<file path="src/rtl/insn_encoder.sv">
// RV32I instruction encoder: checks decoded fields, packs them into 32-bit words
// and streams them out through a small FIFO with auto-incrementing byte addresses.
module insn_encoder #(
  parameter int unsigned FIFO_DEPTH = 2,
  parameter logic [31:0] BASE_ADDR  = 32'h0000_0000,
  parameter logic [31:0] ADDR_WRAP  = 32'h0000_1000
) (
  input  logic        i_clk,
  input  logic        i_rst_n,
  input  logic        i_valid,
  output logic        o_ready,
  input  logic [5:0]  i_format,
  input  logic [6:0]  i_opcode,
  input  logic [4:0]  i_rd,
  input  logic [4:0]  i_rs1,
  input  logic [4:0]  i_rs2,
  input  logic [2:0]  i_funct3,
  input  logic [6:0]  i_funct7,
  input  logic [31:0] i_imm,
  output logic        o_wr_valid,
  input  logic        i_wr_ready,
  output logic [31:0] o_wr_addr,
  output logic [31:0] o_wr_data,
  output logic        o_err,
  output logic [7:0]  o_err_cnt,
  input  logic        i_clr_err
);

  localparam int unsigned PTR_W       = (FIFO_DEPTH > 1) ? $clog2(FIFO_DEPTH) : 1;
  localparam logic [31:0] WRAP_MASK   = ADDR_WRAP - 32'd1;
  localparam logic [31:0] BASE_REGION = BASE_ADDR & ~WRAP_MASK;
  localparam logic [PTR_W:0] FULL_CNT = (PTR_W+1)'(FIFO_DEPTH);

  logic [31:0]      r_mem_addr [FIFO_DEPTH];
  logic [31:0]      r_mem_data [FIFO_DEPTH];
  logic [PTR_W-1:0] r_rd_ptr;
  logic [PTR_W-1:0] r_wr_ptr;
  logic [PTR_W:0]   r_count;
  logic [31:0]      r_addr;
  logic [31:0]      r_hold_addr;
  logic [31:0]      r_hold_data;
  logic             r_err;
  logic [7:0]       r_err_cnt;

  logic        w_fit12, w_fit13, w_fit21;
  logic        w_onehot, w_op_ok, w_imm_ok, w_legal;
  logic [31:0] w_insn;
  logic        w_full, w_xfer, w_push, w_pop, w_bad;

  assign w_fit12  = (&i_imm[31:11]) | ~(|i_imm[31:11]);
  assign w_fit13  = (&i_imm[31:12]) | ~(|i_imm[31:12]);
  assign w_fit21  = (&i_imm[31:20]) | ~(|i_imm[31:20]);
  assign w_onehot = (i_format != 6'd0) && ((i_format & (i_format - 6'd1)) == 6'd0);

  // Non-one-hot formats fall to the default arm and are rejected there.
  always_comb begin
    w_op_ok  = 1'b0;
    w_imm_ok = 1'b0;
    w_insn   = 32'd0;
    case (i_format)
      6'b000001: begin
        w_op_ok  = (i_opcode == 7'b0110011);
        w_imm_ok = 1'b1;
        w_insn   = {i_funct7, i_rs2, i_rs1, i_funct3, i_rd, i_opcode};
      end
      6'b000010: begin
        w_op_ok  = (i_opcode == 7'b0000011) || (i_opcode == 7'b0010011) ||
                   (i_opcode == 7'b1100111);
        w_imm_ok = w_fit12;
        w_insn   = {i_imm[11:0], i_rs1, i_funct3, i_rd, i_opcode};
      end
      6'b000100: begin
        w_op_ok  = (i_opcode == 7'b0100011);
        w_imm_ok = w_fit12;
        w_insn   = {i_imm[11:5], i_rs2, i_rs1, i_funct3, i_imm[4:0], i_opcode};
      end
      6'b001000: begin
        w_op_ok  = (i_opcode == 7'b1100011);
        w_imm_ok = w_fit13 && !i_imm[0];
        w_insn   = {i_imm[12], i_imm[10:5], i_rs2, i_rs1, i_funct3,
                    i_imm[4:1], i_imm[11], i_opcode};
      end
      6'b010000: begin
        w_op_ok  = (i_opcode == 7'b0110111) || (i_opcode == 7'b0010111);
        w_imm_ok = (i_imm[11:0] == 12'd0);
        w_insn   = {i_imm[31:12], i_rd, i_opcode};
      end
      6'b100000: begin
        w_op_ok  = (i_opcode == 7'b1101111);
        w_imm_ok = w_fit21 && !i_imm[0];
        w_insn   = {i_imm[20], i_imm[10:1], i_imm[11], i_imm[19:12], i_rd, i_opcode};
      end
      default: begin
        w_op_ok  = 1'b0;
        w_imm_ok = 1'b0;
        w_insn   = 32'd0;
      end
    endcase
  end

  assign w_legal = w_onehot && w_op_ok && w_imm_ok;

  // A same-cycle pop does not free a slot, so readiness depends only on occupancy.
  assign w_full  = (r_count == FULL_CNT);
  assign w_xfer  = i_valid && !w_full;
  assign w_push  = w_xfer && w_legal;
  assign w_bad   = w_xfer && !w_legal;
  assign w_pop   = (r_count != '0) && i_wr_ready;

  assign o_ready    = !w_full || !i_rst_n;
  assign o_wr_valid = (r_count != '0);
  assign o_wr_addr  = o_wr_valid ? r_mem_addr[r_rd_ptr] : r_hold_addr;
  assign o_wr_data  = o_wr_valid ? r_mem_data[r_rd_ptr] : r_hold_data;
  assign o_err      = r_err;
  assign o_err_cnt  = r_err_cnt;

  always_ff @(posedge i_clk) begin
    if (i_rst_n && w_push) begin
      r_mem_addr[r_wr_ptr] <= r_addr;
      r_mem_data[r_wr_ptr] <= w_insn;
    end
  end

  always_ff @(posedge i_clk) begin
    if (!i_rst_n) begin
      r_rd_ptr    <= '0;
      r_wr_ptr    <= '0;
      r_count     <= '0;
      r_addr      <= BASE_ADDR;
      r_hold_addr <= BASE_ADDR;
      r_hold_data <= 32'd0;
      r_err       <= 1'b0;
      r_err_cnt   <= 8'd0;
    end else begin
      if (w_push) begin
        r_wr_ptr <= r_wr_ptr + PTR_W'(1);
        r_addr   <= BASE_REGION | ((r_addr + 32'd4) & WRAP_MASK);
      end
      // Remember the departing word so the outputs hold it once the FIFO empties.
      if (w_pop) begin
        r_rd_ptr    <= r_rd_ptr + PTR_W'(1);
        r_hold_addr <= o_wr_addr;
        r_hold_data <= o_wr_data;
      end
      case ({w_push, w_pop})
        2'b10:   r_count <= r_count + (PTR_W+1)'(1);
        2'b01:   r_count <= r_count - (PTR_W+1)'(1);
        default: r_count <= r_count;
      endcase
      if (i_clr_err) begin
        r_err     <= 1'b0;
        r_err_cnt <= 8'd0;
      end else if (w_bad) begin
        r_err <= 1'b1;
        if (r_err_cnt != 8'hFF) r_err_cnt <= r_err_cnt + 8'd1;
      end
    end
  end

endmodule

</file>
<file path="config.mk">
export PLATFORM = asap7
export DESIGN_NAME = insn_encoder
export DESIGN_NICKNAME = d
export VERILOG_FILES = /design/src/rtl/insn_encoder.sv
export SDC_FILE = /design/constraint.sdc
export NUM_CORES = 1
export LEC_CHECK = 0
export BUFFER_PORTS_ARGS = -buffer_cell BUFx4_ASAP7_75t_R
export CAP_MARGIN = 20
export CORE_MARGIN = 1
export CORE_UTILIZATION = 52
export CORNER = TC
export CTS_CLUSTER_DIAMETER = 20
export DETAILED_ROUTE_END_ITERATION = 10
export PLACE_DENSITY = 0.78
export RECOVER_POWER = 25
export SYNTH_ARGS = -nofsm -noshare
export SYNTH_HDL_FRONTEND = slang
export SYNTH_SLANG_ARGS = --single-unit
</file>
<file path="constraint.sdc">
# times in ps, capacitances in fF
create_clock -name i_clk -period 370 [get_ports i_clk]
set_input_delay 74 -clock i_clk [delete_from_list [all_inputs] [get_ports i_clk]]
set_output_delay 74 -clock i_clk [all_outputs]
set_load 10 [all_outputs]
</file>
<file path="asap7_excerpts/config.mk">
# From asap7/config.mk (excerpt)
# A value set with ?= is a default, which the design's own settings replace.
export DONT_USE_CELLS          = *x1p*_ASAP7* *xp*_ASAP7*
export DONT_USE_CELLS          += SDF* ICG*
export IO_PLACER_H             ?= M4
export IO_PLACER_V             ?= M5
export MIN_ROUTING_LAYER       ?= M2
export MIN_CLK_ROUTING_LAYER   ?= M4
export MAX_ROUTING_LAYER       ?= M7
</file>
<file path="asap7_excerpts/tech.lef">
# From asap7/lef/asap7_tech_1x_201209.lef (excerpt)
LAYER M1
  TYPE ROUTING ;
  DIRECTION VERTICAL ;
  PITCH 0.036 ;
  WIDTH 0.018 ;
END M1
LAYER M2
  TYPE ROUTING ;
  DIRECTION HORIZONTAL ;
  WIDTH 0.018 ;
  PITCH 0.045 0.036 ;
END M2
LAYER M3
  TYPE ROUTING ;
  DIRECTION VERTICAL ;
  PITCH 0.036 ;
  WIDTH 0.018 ;
END M3
LAYER M4
  TYPE ROUTING ;
  DIRECTION HORIZONTAL ;
  PITCH 0.048 ;
  WIDTH 0.024 ;
END M4
LAYER M5
  TYPE ROUTING ;
  DIRECTION VERTICAL ;
  PITCH 0.048 ;
  WIDTH 0.024 ;
END M5
LAYER M6
  TYPE ROUTING ;
  DIRECTION HORIZONTAL ;
  PITCH 0.064 ;
  WIDTH 0.032 ;
END M6
LAYER M7
  TYPE ROUTING ;
  DIRECTION VERTICAL ;
  PITCH 0.064 ;
  WIDTH 0.032 ;
  TYPE ROUTING ;
  DIRECTION VERTICAL ;
END M7
# From asap7/lef/asap7sc7p5t_28_R_1x_220121a.lef (excerpt)
SITE asap7sc7p5t
  CLASS CORE ;
  SIZE 0.054 BY 0.270 ;
END asap7sc7p5t
</file>
<file path="asap7_excerpts/setRC.tcl">
# From asap7/setRC.tcl (excerpt)
# Resistance in kohm and capacitance in fF, per um of wire. Final timing uses extracted values instead.
set_layer_rc -layer M2 -resistance 4.62311E-02 -capacitance 1.84542E-01
set_layer_rc -layer M3 -resistance 3.63251E-02 -capacitance 1.53955E-01
set_layer_rc -layer M4 -resistance 2.03083E-02 -capacitance 1.89434E-01
set_layer_rc -layer M5 -resistance 1.93005E-02 -capacitance 1.71593E-01
set_layer_rc -layer M6 -resistance 1.18619E-02 -capacitance 1.76146E-01
set_layer_rc -layer M7 -resistance 1.25311E-02 -capacitance 1.47030E-01
set_wire_rc -signal -resistance 3.23151E-02 -capacitance 1.73323E-01
set_wire_rc -clock -resistance 5.13971E-02 -capacitance 1.44549E-01
</file>
<file path="asap7_excerpts/cells.lib">
/* Parts of the Liberty data used for synthesis and timing (excerpt, values as in the source). It
   holds, for a selection of cell families, the type with the most instances after synthesis of the
   first run. It also covers part of the worst setup path after layout of the first run. Some of
   that path's arcs have their delay table, with only the index points near the path's slews and
   loads. Of an arc's conditions, only those that set its delay on the path are kept. Further tables
   are examples, with their first few index points only. All files have the units and conditions of
   the first. Everything else is left out. */
/* asap7/lib/NLDM/asap7sc7p5t_AO_RVT_TT_nldm_211120.lib.gz */
library (asap7sc7p5t_AO_RVT_TT_nldm_211120) {
  delay_model : table_lookup;
  capacitive_load_unit (1,ff);
  leakage_power_unit : "1pW";
  time_unit : "1ps";
  voltage_unit : "1V";
  nom_temperature : 25;
  nom_voltage : 0.7;
  operating_conditions (PVT_0P7V_25C) {
    process : 1;
    temperature : 25;
    voltage : 0.7;
  }
  lu_table_template (delay_template_7x7_x1) {
    variable_1 : input_net_transition;
    variable_2 : total_output_net_capacitance;
  }
  cell (AO21x1_ASAP7_75t_R) {
    area : 0.08748;
    pin (Y) {
      direction : output;
      function : "(A1 * A2) + (B)";
      max_capacitance : 46.08;
      timing () {
        related_pin : "A2";
        timing_sense : positive_unate;
        timing_type : combinational;
        cell_rise (delay_template_7x7_x1) {
          index_1 ("10, 20");
          index_2 ("1.44, 2.88");
          values ( \
            "21.6238, 27.6304", \
            "24.5057, 30.5382" \
          );
        }
      }
    }
    pin (A1) {
      direction : input;
      capacitance : 0.556025;
      rise_capacitance : 0.556025;
      fall_capacitance : 0.547479;
    }
    pin (A2) {
      direction : input;
      capacitance : 0.57002;
      rise_capacitance : 0.57002;
      fall_capacitance : 0.56961;
    }
    pin (B) {
      direction : input;
      capacitance : 0.570737;
      rise_capacitance : 0.56451;
      fall_capacitance : 0.570737;
    }
  }
}
/* asap7/lib/NLDM/asap7sc7p5t_INVBUF_RVT_TT_nldm_220122.lib.gz */
library (asap7sc7p5t_INVBUF_RVT_TT_nldm_211120) {
  lu_table_template (delay_template_7x7_x1) {
    variable_1 : input_net_transition;
    variable_2 : total_output_net_capacitance;
  }
  cell (BUFx6f_ASAP7_75t_R) {
    area : 0.1458;
    pin (Y) {
      direction : output;
      function : "A";
      max_capacitance : 184.32;
      timing () {
        related_pin : "A";
        timing_sense : positive_unate;
        timing_type : combinational;
        cell_rise (delay_template_7x7_x1) {
          index_1 ("10, 20, 40");
          index_2 ("5.76, 11.52");
          values ( \
            "18.8364, 23.095", \
            "22.1322, 26.3731", \
            "27.1907, 31.4782" \
          );
        }
      }
    }
    pin (A) {
      direction : input;
      capacitance : 1.20287;
      rise_capacitance : 1.20169;
      fall_capacitance : 1.20287;
    }
  }
}
/* asap7/lib/NLDM/asap7sc7p5t_OA_RVT_TT_nldm_211120.lib.gz */
library (asap7sc7p5t_OA_RVT_TT_nldm_211120) {
  lu_table_template (delay_template_7x7_x1) {
    variable_1 : input_net_transition;
    variable_2 : total_output_net_capacitance;
  }
  cell (OA21x2_ASAP7_75t_R) {
    area : 0.10206;
    leakage_power () {
      value : 177.822;
    }
    pin (Y) {
      direction : output;
      function : "(A1 * B) + (A2 * B)";
      max_capacitance : 92.16;
      timing () {
        related_pin : "B";
        timing_sense : positive_unate;
        timing_type : combinational;
        when : "(A1 * !A2)";
        cell_rise (delay_template_7x7_x1) {
          index_1 ("10, 20, 40");
          index_2 ("1.44, 2.88");
          values ( \
            "22.9436, 26.6196", \
            "25.2324, 28.9025", \
            "29.2952, 33.0099" \
          );
        }
      }
    }
    pin (A1) {
      direction : input;
      capacitance : 0.554684;
      rise_capacitance : 0.547145;
      fall_capacitance : 0.554684;
    }
    pin (A2) {
      direction : input;
      capacitance : 0.584891;
      rise_capacitance : 0.583924;
      fall_capacitance : 0.584891;
    }
    pin (B) {
      direction : input;
      capacitance : 0.572654;
      rise_capacitance : 0.572654;
      fall_capacitance : 0.565111;
    }
  }
}
/* asap7/lib/NLDM/asap7sc7p5t_SEQ_RVT_TT_nldm_220123.lib */
library (asap7sc7p5t_SEQ_RVT_TT_nldm_220123) {
  lu_table_template (delay_template_7x7) {
    variable_1 : input_net_transition;
    variable_2 : total_output_net_capacitance;
  }
  power_lut_template (passive_power_template_7x1) {
    variable_1 : input_transition_time;
  }
  cell (DFFHQNx1_ASAP7_75t_R) {
    area : 0.2916;
    leakage_power () {
      value : 229.737;
    }
    pin (QN) {
      direction : output;
      function : "IQN";
      max_capacitance : 46.08;
    }
    pin (CLK) {
      direction : input;
      capacitance : 0.474736;
      rise_capacitance : 0.474467;
      fall_capacitance : 0.474736;
      internal_power () {
        when : "(!D * !QN)";
        fall_power (passive_power_template_7x1) {
          index_1 ("5, 10");
          values ( \
            "0.573837, 0.570405" \
          );
        }
      }
    }
    pin (D) {
      direction : input;
      capacitance : 0.558822;
      rise_capacitance : 0.558822;
      fall_capacitance : 0.555706;
    }
    ff (IQN,IQNN) {
      clocked_on : "CLK";
      next_state : "!D";
    }
  }
  cell (DFFHQNx3_ASAP7_75t_R) {
    area : 0.32076;
    pin (QN) {
      direction : output;
      function : "IQN";
      max_capacitance : 92.16;
      timing () {
        related_pin : "CLK";
        timing_sense : non_unate;
        timing_type : rising_edge;
        cell_fall (delay_template_7x7) {
          index_1 ("5, 10, 20");
          index_2 ("2.88, 5.76");
          values ( \
            "70.5697, 78.444", \
            "72.3184, 80.1993", \
            "75.6469, 83.527" \
          );
        }
      }
    }
    pin (CLK) {
      direction : input;
      capacitance : 0.475262;
      rise_capacitance : 0.475262;
      fall_capacitance : 0.474992;
    }
    pin (D) {
      direction : input;
      capacitance : 0.55868;
      rise_capacitance : 0.55868;
      fall_capacitance : 0.555974;
    }
    ff (IQN,IQNN) {
      clocked_on : "CLK";
      next_state : "!D";
    }
  }
}
/* asap7/lib/NLDM/asap7sc7p5t_SIMPLE_RVT_TT_nldm_211120.lib.gz */
library (asap7sc7p5t_SIMPLE_RVT_TT_nldm_211120) {
  lu_table_template (delay_template_7x7_x1) {
    variable_1 : input_net_transition;
    variable_2 : total_output_net_capacitance;
  }
  cell (NAND2x1_ASAP7_75t_R) {
    area : 0.08748;
    leakage_power () {
      value : 91.2355;
    }
    pin (Y) {
      direction : output;
      function : "(!A) + (!B)";
      max_capacitance : 46.08;
      timing () {
        related_pin : "B";
        timing_sense : negative_unate;
        timing_type : combinational;
        cell_rise (delay_template_7x7_x1) {
          index_1 ("10, 20, 40");
          index_2 ("0.72, 1.44");
          values ( \
            "10.162, 13.1686", \
            "13.3084, 16.7799", \
            "17.7759, 22.5123" \
          );
        }
      }
    }
    pin (A) {
      direction : input;
      capacitance : 0.990183;
      rise_capacitance : 0.990183;
      fall_capacitance : 0.953971;
    }
    pin (B) {
      direction : input;
      capacitance : 0.990331;
      rise_capacitance : 0.988843;
      fall_capacitance : 0.990331;
    }
  }
}
</file>
After elaboration in Yosys (flattened, before gate mapping)
Memory sizes are Yosys's and may differ from the RTL's. A register that Yosys moved wholly into a read port is not among the register bits.
Index checks and enable logic that the tools add are counted.
Word-level totals
  bits in registers: 89
  latch bits: 0
  bits in writable memories: 88
  ROM bits: 0
  input bits: 75
  memories: 2
Memories
  r_mem_data: words 2, width 32, rd ports 1, clocked after memory_dff 1, wr ports 1, line 35  | logic [31:0] r_mem_data [FIFO_DEPTH];
  r_mem_addr: words 2, width 12, rd ports 1, clocked after memory_dff 1, wr ports 1, line 34  | logic [31:0] r_mem_addr [FIFO_DEPTH];
Cells by class
  $add $sub $neg: 7
  multiply operators: 0
  div/mod/pow operators: 0
  order comparisons: 0
  eq/ne operators: 19
  shift operators: 0
  mux-type cells: 12
  bitwise logic cells: 8
  reductions and logical operators: 32
Operators with widths (number)
  $pmux W32 S6: 1
  $mux W32: 2
  $eq A7 B6 Y1 const B: 3
  $eq A7 B7 Y1 const B: 3
  $reduce_and A21 Y1: 1
  $reduce_or A21 Y1: 1
  $reduce_and A20 Y1: 1
  $reduce_or A20 Y1: 1
  $eq A7 B5 Y1 const B: 2
  $add A12 B3 Y12 const B: 1
  $logic_not A12 Y1: 1
  $reduce_and A12 Y1: 1
  $reduce_or A12 Y1: 1
  $logic_and A1 B1 Y1: 10
  $add A8 B1 Y8 const B: 1
  $ne A8 B8 Y1 const B: 1
  $eq A7 B2 Y1 const B: 1
  $and A6 B6 Y6: 1
  $eq A6 B1 Y1 const B: 1
  $eq A6 B2 Y1 const B: 1
  $eq A6 B3 Y1 const B: 1
  $eq A6 B4 Y1 const B: 1
  $eq A6 B5 Y1 const B: 1
  $eq A6 B6 Y1 const B: 1
  other kinds (19): 39

Depth between registers and ports, before layout
Gate-level depths: netlist of the first run.
  depth after elaboration: 10
  mapped depth: 11
  depth with buffers taken out: 7

Worst setup path before layout of the first run
No wires, ideal clock.
  path type: input port to flip-flop
  start point: in i_format[3]
  end point: reg r_err_cnt[5] (netlist: o_err_cnt[5])
  library setup time: 20.5 ps
  data arrival time: 368.2 ps
  data required time: 349.5 ps
  slack: -18.7 ps
  cell stages on the path: 9
  path through: BUFx6f OR4x1 OR3x2 OA211x2 OR4x1 AO33x2 BUFx12f NAND2x2 AND4x2
On the way
  word-level cells in the longest chain between the ends: 9
RTL lines
  from (decl): line 12  | input logic [5:0] i_format,
  $sub A6 B1 Y6: line 53  | assign w_onehot = (i_format != 6'd0) && ((i_format & (i_format - 6'd1)) == 6'd0);
  $and A6 B6 Y6: line 53
  $logic_not A6 Y1: line 53
  $logic_and A1 B1 Y1: line 53
  $logic_and A1 B1 Y1: line 101  | assign w_legal = w_onehot && w_op_ok && w_imm_ok;
  $logic_and A1 B1 Y1 *: line 101
  $logic_not A1 Y1 *: line 107  | assign w_bad = w_xfer && !w_legal;
  $logic_and A1 B1 Y1 *: line 107
  $reduce_and A2 Y1 (no source line) *
  to (signal assigned): line 155  | if (r_err_cnt != 8'hFF) r_err_cnt <= r_err_cnt + 8'd1;
  to (decl): line 43  | logic [7:0] r_err_cnt;
Every way passes the cells marked *; elsewhere a longest branch is shown, timed or not.
A chain may end at the register's enable or synchronous reset.

Use of the excerpt's cells after synthesis of the first run
Cells by type
  DFFHQNx1: number 172, total area 50.155 sq um
  NAND2x1: number 106, total area 9.273 sq um
  OA21x2: number 100, total area 10.206 sq um
  AO21x1: number 59, total area 5.161 sq um
  BUFx6f: number 1, total area 0.146 sq um
  other types (33): number 586, total area 54.077 sq um
  all cells: number 1024, total area 129.018 sq um

Cell delays on the worst setup path of the routed design of the first run
Extracted parasitics: loads include the wires, and delays are computed at the effective capacitance, not at the whole load.
Launch
  path type: flip-flop to output port
  launch clock arrival: 83.0 ps
Arc by arc
  DFFHQNx3: arc CLK to QN, edge in and out rise to fall, input wire delay 0.0 ps, input transition 16.9 ps, load 4.35 fF, cell delay 78.5 ps, arrival at the output 161.5 ps
  BUFx6f: arc A to Y, edge in and out fall to fall, input wire delay 0.4 ps, input transition 36.5 ps, load 9.29 fF, cell delay 29.2 ps, arrival at the output 191.1 ps
  BUFx12f: arc A to Y, edge in and out fall to fall, input wire delay 3.7 ps, input transition 21.4 ps, load 12.44 fF, cell delay 24.1 ps, arrival at the output 218.9 ps
  NAND2x1: arc B to Y, edge in and out fall to rise, input wire delay 1.2 ps, input transition 14.2 ps, load 0.62 fF, cell delay 11.0 ps, arrival at the output 231.1 ps
  OA21x2: arc B to Y, edge in and out rise to rise, input wire delay 0.0 ps, input transition 16.7 ps, load 1.21 fF, cell delay 23.9 ps, arrival at the output 255.0 ps
  AO21x1: arc A2 to Y, edge in and out rise to rise, input wire delay 0.1 ps, input transition 11.1 ps, load 1.95 fF, cell delay 23.9 ps, arrival at the output 279.0 ps
  BUFx6f: arc A to Y, edge in and out rise to rise, input wire delay 0.4 ps, input transition 21.8 ps, load 10.18 fF, cell delay 25.4 ps, arrival at the output 304.8 ps
End of the path
  data arrival time: 305.7 ps
  data required time: 296.0 ps
  slack: -9.7 ps

==> flow_metrics.py, run 1 <==
metrics = {
    "cells_and_area": {
        "final_cell_area_sq_um": 160,
        "drive_gt1_share_pct": 38.7,
        "fin_cells": 1334,
        "diodes": 0,
        "final_nets": 1280,
        "area_growth_syn_to_layout_pct": 24.4,
    },
    "placement": {
        "dpl-instance-area_sq_um": 150,
        "pre_cts_ws_ps": -39.4,
        "dpl.hpwl_microns": 2020,
        "place_congestion": 0.578,
        "port_buffers": 149,
        "placed_cells": 1287,
    },
    "min_path": {
        "worstHoldStart": "i_wr_ready",
        "hold_class": "in2reg",
    },
    "sta": {
        "finClkSkew_ps": 5.15,
        "rsz0062_at_grt": "true",
        "slew_viol_final": 0,
        "worst_pin_slew_ps": 216,
        "max-slew-margin-rel_pct": 32.4,
        "holdWs_ps": 25.0,
        "fin_crit_ps": 380,
        "fin_crit_sh_pct": 103,
        "setup_violations": 42,
        "final_hold_viol_count": 0,
        "max_clock_freq_mhz": 2630,
        "setup_slack_ps": -9.70,
    },
    "drt": {
        "wl_per_cell_microns": 2.15,
        "wirelength_microns": 2870,
        "ant_nets": 0,
        "vias": 10120,
        "drt_first_pass_iters": 4,
        "drcViolationCount": 0,
        "initialDrtViolationCount": 227,
        "via_per_inst": 7.59,
    },
    "clocking": {
        "insertion_delay_ps": 84,
        "path_clk_slew_ps": 17,
        "hold_buffers": 0,
        "numCtsBuffers": 17,
        "root_buffer": "BUFx4",
        "cts.path.max_buffers": 2,
        "cts_tree": "done",
        "cts.sinks": 172,
        "htree_levels": 4,
    },
    "grt": {
        "grt_pass1_vias": 9023,
        "overflow": 0,
        "grt_pass1_wl_microns": 4550,
        "grt_max_degree": 61,
        "grt.total_usage_pct": 10.9,
    },
    "worst_setup_path": {
        "r2r_start": "r_count[0]",
        "cp-end-kind": "primary output",
        "crit_type": "reg2out",
        "startpoint_type": "flop",
        "path_max_fanout": 11,
        "cp.required_ps": 296,
        "critPathArrivalTime_ps": 306,
    },
    "synthesis": {
        "async_flop_share_pct": 0,
        "ys.flop_type": "DFFHQNx1",
        "ys_warn_count": 1,
        "synth.avg_cell_area_sq_um": 0.126,
        "synth_seq_cells": 172,
        "yosysUniqueCellTypes": 38,
        "synth.cell_area_sq_um": 129,
        "synthesis.instances": 1024,
        "ys_seq_area_share_pct": 38.9,
        "synth_nets": 1099,
    },
    "floorplanning": {
        "initial_core_util_pct": 52.4,
        "rows": 58,
        "pin_count": 150,
        "dieArea_sq_um": 315,
        "coreArea_sq_um": 246,
        "die_h_microns": 17.8,
        "fp.dieW_microns": 17.8,
    },
    "power": {
        "power_mw": 1.12,
        "pwr_density_cell_nw_per_um2": 7000,
        "power.leakage_nw": 189,
        "vdd_ir_drop_max_uv": 3890,
    },
    "job": {
        "drv_cap": 0,
    },
    "outcome": {
        "violations": "setup timing",
        "status": "finished, violations left",
    },
}
## area by class of cell
| type | instances | area [sq um] |
|---|---|---|
| inverters | 97 | 4.24 |
| repair buffers | 244 | 28.3 |
| fillers | 1226 | 85.6 |
| multi-input cells | 673 | 68.7 |
| well taps | 116 | 3.38 |
| flip-flops and latches | 172 | 50.2 |
| clock inverters | 10 | 0.889 |
| clock buffers | 22 | 4.72 |
## logic make-up after synthesis
group	after synthesis	share of synthesized area (%)
simple gates	386	28.1
compound gates	280	23.9
xor+xnor	7	0.870
flops	172	38.9
buf+inv	179	8.27
## stage by stage
stage | utilization, % | setup TNS, ps
2_1_floorplan | - | -63.7
3_3_place_gp | 61.1 | -2594
3_5_place_dp | 61.1 | -2855
4_1_cts | 65.2 | -141
5_1_grt | 65.2 | -647
6_report | 65.2 | -213
## where the power goes
part | total, mW | switching, mW | internal, mW
sequential | 0.552 | 0.000633 | 0.551
clock | 0.500 | 0.218 | 0.281
combinational | 0.0721 | 0.0349 | 0.0371
total | 1.12 | 0.254 | 0.870
## Yosys cell counts (3+ instances only)
| cell type | count | area [sq um] |
|---|---|---|
| AO21x1 | 59 | 5.16 |
| NOR3x1 | 4 | 0.642 |
| XNOR2x2 | 3 | 0.481 |
| AND2x2 | 13 | 1.14 |
| OR3x1 | 19 | 1.66 |
| AOI22x1 | 4 | 0.583 |
| AO222x2 | 11 | 1.92 |
| NOR2x1 | 98 | 8.57 |
| AO32x1 | 5 | 0.583 |
| AOI21x1 | 35 | 4.08 |
| OR4x1 | 66 | 6.74 |
| AND3x1 | 17 | 1.49 |
| AO31x2 | 3 | 0.700 |
| BUFx2 | 71 | 5.18 |
| DFFHQNx1 | 172 | 50.2 |
| AND5x1 | 9 | 1.05 |
| AO22x1 | 10 | 1.31 |
| OA211x2 | 45 | 5.25 |
| NAND2x1 | 106 | 9.27 |
| INVx1 | 97 | 4.24 |
| OA21x2 | 100 | 10.2 |
| BUFx3 | 7 | 0.612 |
| XOR2x2 | 4 | 0.642 |
| OR2x2 | 4 | 0.350 |
| OAI21x1 | 5 | 0.583 |
| AND4x1 | 42 | 4.29 |
## critical path, cell delays in order, from the launching register on
cell      delay, ps
DFFHQNx3         78
BUFx6f           29
BUFx12f          24
NAND2x1          11
OA21x2           24
AO21x1           24
BUFx6f           25
## registers in the layout, summed over array words and instances, names as in the netlist, 2 cells and up, named ones only
name,cells
o_err_cnt,8
r_addr,10
r_count,2
r_hold_addr,32
r_hold_data,32
r_mem_addr,20
r_mem_data,64
## timing repair
item                                    CTS  global route
setup buffers                             6             2
pin swaps                                 6             2
hold endpoints to repair                  0             0
endpoints found under the setup margin   65            42
resized for setup                       105             6
gates cloned                              6             1
## layer usage
metal  GRT usage [%]  wire length [microns]  vias to the layer above
M1                 -                      -                     3952
M2              26.3                   1100                     5390
M3              21.7                   1390                      673
M4              2.56                    295                      105
M5              2.74                     84                        0
M6                 0                      0                        0
M7                 0                      0                        -
## final timing paths
kind	end	slack, ps	cells after the start
worst min-delay path	r_count[1]	25	3
worst max-delay path	o_wr_data[13]	-10	6
worst max register to register	r_hold_data[27]	23	6
worst min register to register	r_mem_data[1][1]	51	1
## layout by cell type, fill, tap and decap left out, types with 8 or more instances in the layout
cell	netlist	layout
AO222x2	11	11
NOR2x1	98	98
AO21x1	59	59
BUFx10	0	20
INVx1	97	97
DFFHQNx1	172	171
OR3x1	19	19
AND4x1	42	42
OA211x2	45	45
OR4x1	66	66
AO22x1	10	10
AND2x2	13	12
NAND2x1	106	101
AND3x1	17	17
BUFx6f	1	67
AND5x1	9	8
BUFx2	71	11
BUFx3	7	55
OA21x2	100	100
BUFx4	0	102
AOI21x1	35	35
(Power assumes the default switching activity.)
==> run 2: changes to the inputs <==
CTS_BUF_LIST = BUFx4_ASAP7_75t_R BUFx8_ASAP7_75t_R BUFx16f_ASAP7_75t_R   (was default)
SETUP_SLACK_MARGIN = 5.0   (was default)
==> run 2 against run 1 <==
The run still ends with setup timing unresolved; final cell count is 0.15% lower; design area increased by 2.3%; critical path depth is the same; via count decreased by 0.62%; clock skew increased by 2.0 ps; routed wire length increased by 3.4%; clock power rose by 24%; power is 11% higher; setup slack got worse by 18 ps; highest routed layer unchanged.
==> flow_metrics.py, run 2 (synthesis results as in run 1) <==
metrics = {
    "outcome": {
        "status": "finished, violations left",
        "violations": "setup timing",
    },
    "drt": {
        "via_per_inst": 7.55,
        "ant_nets": 0,
        "wirelength_microns": 2970,
        "vias": 10057,
        "wl_per_cell_microns": 2.23,
        "drt_first_pass_iters": 4,
        "drcViolationCount": 0,
        "initialDrtViolationCount": 211,
    },
    "floorplanning": {
        "pin_count": 150,
        "dieArea_sq_um": 315,
        "fp.dieW_microns": 17.8,
        "rows": 58,
        "initial_core_util_pct": 52.4,
        "die_h_microns": 17.8,
        "coreArea_sq_um": 246,
    },
    "sta": {
        "max_clock_freq_mhz": 2510,
        "fin_crit_sh_pct": 108,
        "setup_violations": 64,
        "worst_pin_slew_ps": 140,
        "final_hold_viol_count": 0,
        "rsz0062_at_grt": "true",
        "setup_tns_ps": -1275,
        "finClkSkew_ps": 7.13,
        "holdWs_ps": 5.82,
        "max-slew-margin-rel_pct": 56.2,
        "fin_crit_ps": 398,
        "slew_viol_final": 0,
        "setup_slack_ps": -28.1,
    },
    "worst_setup_path": {
        "path_max_fanout": 11,
        "crit_path_top_delay_cell": "DFFHQNx3",
        "startpoint_type": "flop",
        "path_buf_inv": 3,
        "cp_cell_sequence": "BUFx6f, BUFx16f, NAND2x2, OA21x2, AO21x1, BUFx6f",
        "cp.required_ps": 296,
        "crit_top_cell": "BUFx6f",
        "cpPeakStageDelay_ps": 73,
        "crit_family": "buffers and inverters",
        "cp-end-kind": "primary output",
        "crit_type": "reg2out",
        "critPathArrivalTime_ps": 324,
    },
    "cells_and_area": {
        "largest_reg_flops": 64,
        "top_regs": "r_mem_data: 64 flops, r_hold_addr: 32 flops, r_hold_data: 32 flops",
        "diodes": 0,
        "mostFrequentLayoutCells": "DFFHQNx1 (171), OA21x2 (100), INVx1 (97), NOR2x1 (97), NAND2x1 (93)",
        "layout_commonest_cell": "DFFHQNx1",
        "drive_gt1_share_pct": 39.3,
        "final_cell_area_sq_um": 164,
        "top_register": "r_mem_data",
        "final_nets": 1278,
        "area_growth_syn_to_layout_pct": 27.2,
    },
    "power": {
        "pwr_density_cell_nw_per_um2": 7600,
        "power.leakage_nw": 199,
        "power_mw": 1.25,
        "vdd_ir_drop_max_uv": 5150,
    },
    "grt": {
        "grtUsagem3_pct": 22.3,
        "use_m2_pct": 26.1,
        "grt_max_degree": 61,
        "grt.total_usage_pct": 11.1,
        "grt-busiest-layer": "M2",
        "overflow": 0,
        "grt_pass1_wl_microns": 4620,
        "m4_usage_pct": 2.94,
        "grt_pass1_vias": 9209,
    },
    "clocking": {
        "cts.sinks": 172,
        "insertion_delay_ps": 107,
        "numCtsBuffers": 17,
        "cts.path.max_buffers": 2,
        "path_clk_slew_ps": 15,
        "htree_levels": 4,
        "cts_tree": "done",
        "root_buffer": "BUFx4",
    },
    "placement": {
        "port_buffers": 149,
        "dpl.hpwl_microns": 1990,
        "dpl-instance-area_sq_um": 150,
        "place_congestion": 0.578,
    },
    "job": {
        "drv_cap": 0,
    },
    "min_path": {
        "hold_class": "in2reg",
    },
}
-- run 2: per-layer routing --
layer / share of wire [%] / routed length, microns / up-vias
M7: 0 / 0 / -
M6: 0 / 0 / 0
M5: 3.1 / 92 / 0
M4: 10 / 304 / 100
M3: 49 / 1470 / 617
M2: 37 / 1110 / 5392
M1: - / - / 3948
-- run 2: power breakdown --
part,switching [mW],leakage (nW),total [mW],internal [mW]
registers,0.000662,37.5,0.554,0.553
logic,0.0346,150,0.0717,0.0369
clock network,0.230,11.1,0.621,0.391
-- run 2: cell type report --
class / count / area [sq um]
fill: 1172 / 81.9
multi-input combinational: 673 / 69.2
sequential: 172 / 50.2
timing repair buffer: 242 / 29.9
clock buffer: 25 / 6.71
inverter: 97 / 4.24
tap: 116 / 3.38
clock inverter: 7 / 0.583
-- run 2: repair_timing --
item                                    CTS  global route
gates resized for setup                 101            62
hold endpoints to repair                  0             1
endpoints found under the setup margin   65            65
pin swaps                                 3             2
setup buffers                             4             3
gates cloned                              8             3
hold buffers                              0             1
-- run 2: final timing paths --
path | endpoint | depth (start not counted) | start | slack (ps)
setup / recovery | o_wr_data[26] | 6 | flop | -28
hold / removal | r_count[1] | 3 | i_wr_ready | 6
setup reg to reg | r_hold_addr[26] | 8 | r_count[1] | 31
hold reg to reg | r_mem_data[1][1] | 1 | r_mem_data[1][1] | 52
-- run 2: metrics by stage --
stage	std cells	worst slack, ps	util (%)
floorplan	1024	-16.1	-
global placement	1281	-30.3	60.8
detailed placement	1281	-32.8	60.8
CTS	1325	-23.7	65.8
global route	1332	-38.9	66.7
finish	1332	-28.1	66.7
-- run 2: worst reg2reg max path, delay by kind of cell (launching register included) --
kind,cells,stage delay (ps)
buffers and inverters,5,174
flip-flops,1,62
AND/OR/NAND/NOR,2,52
AO/OA/AOI/OAI,1,42
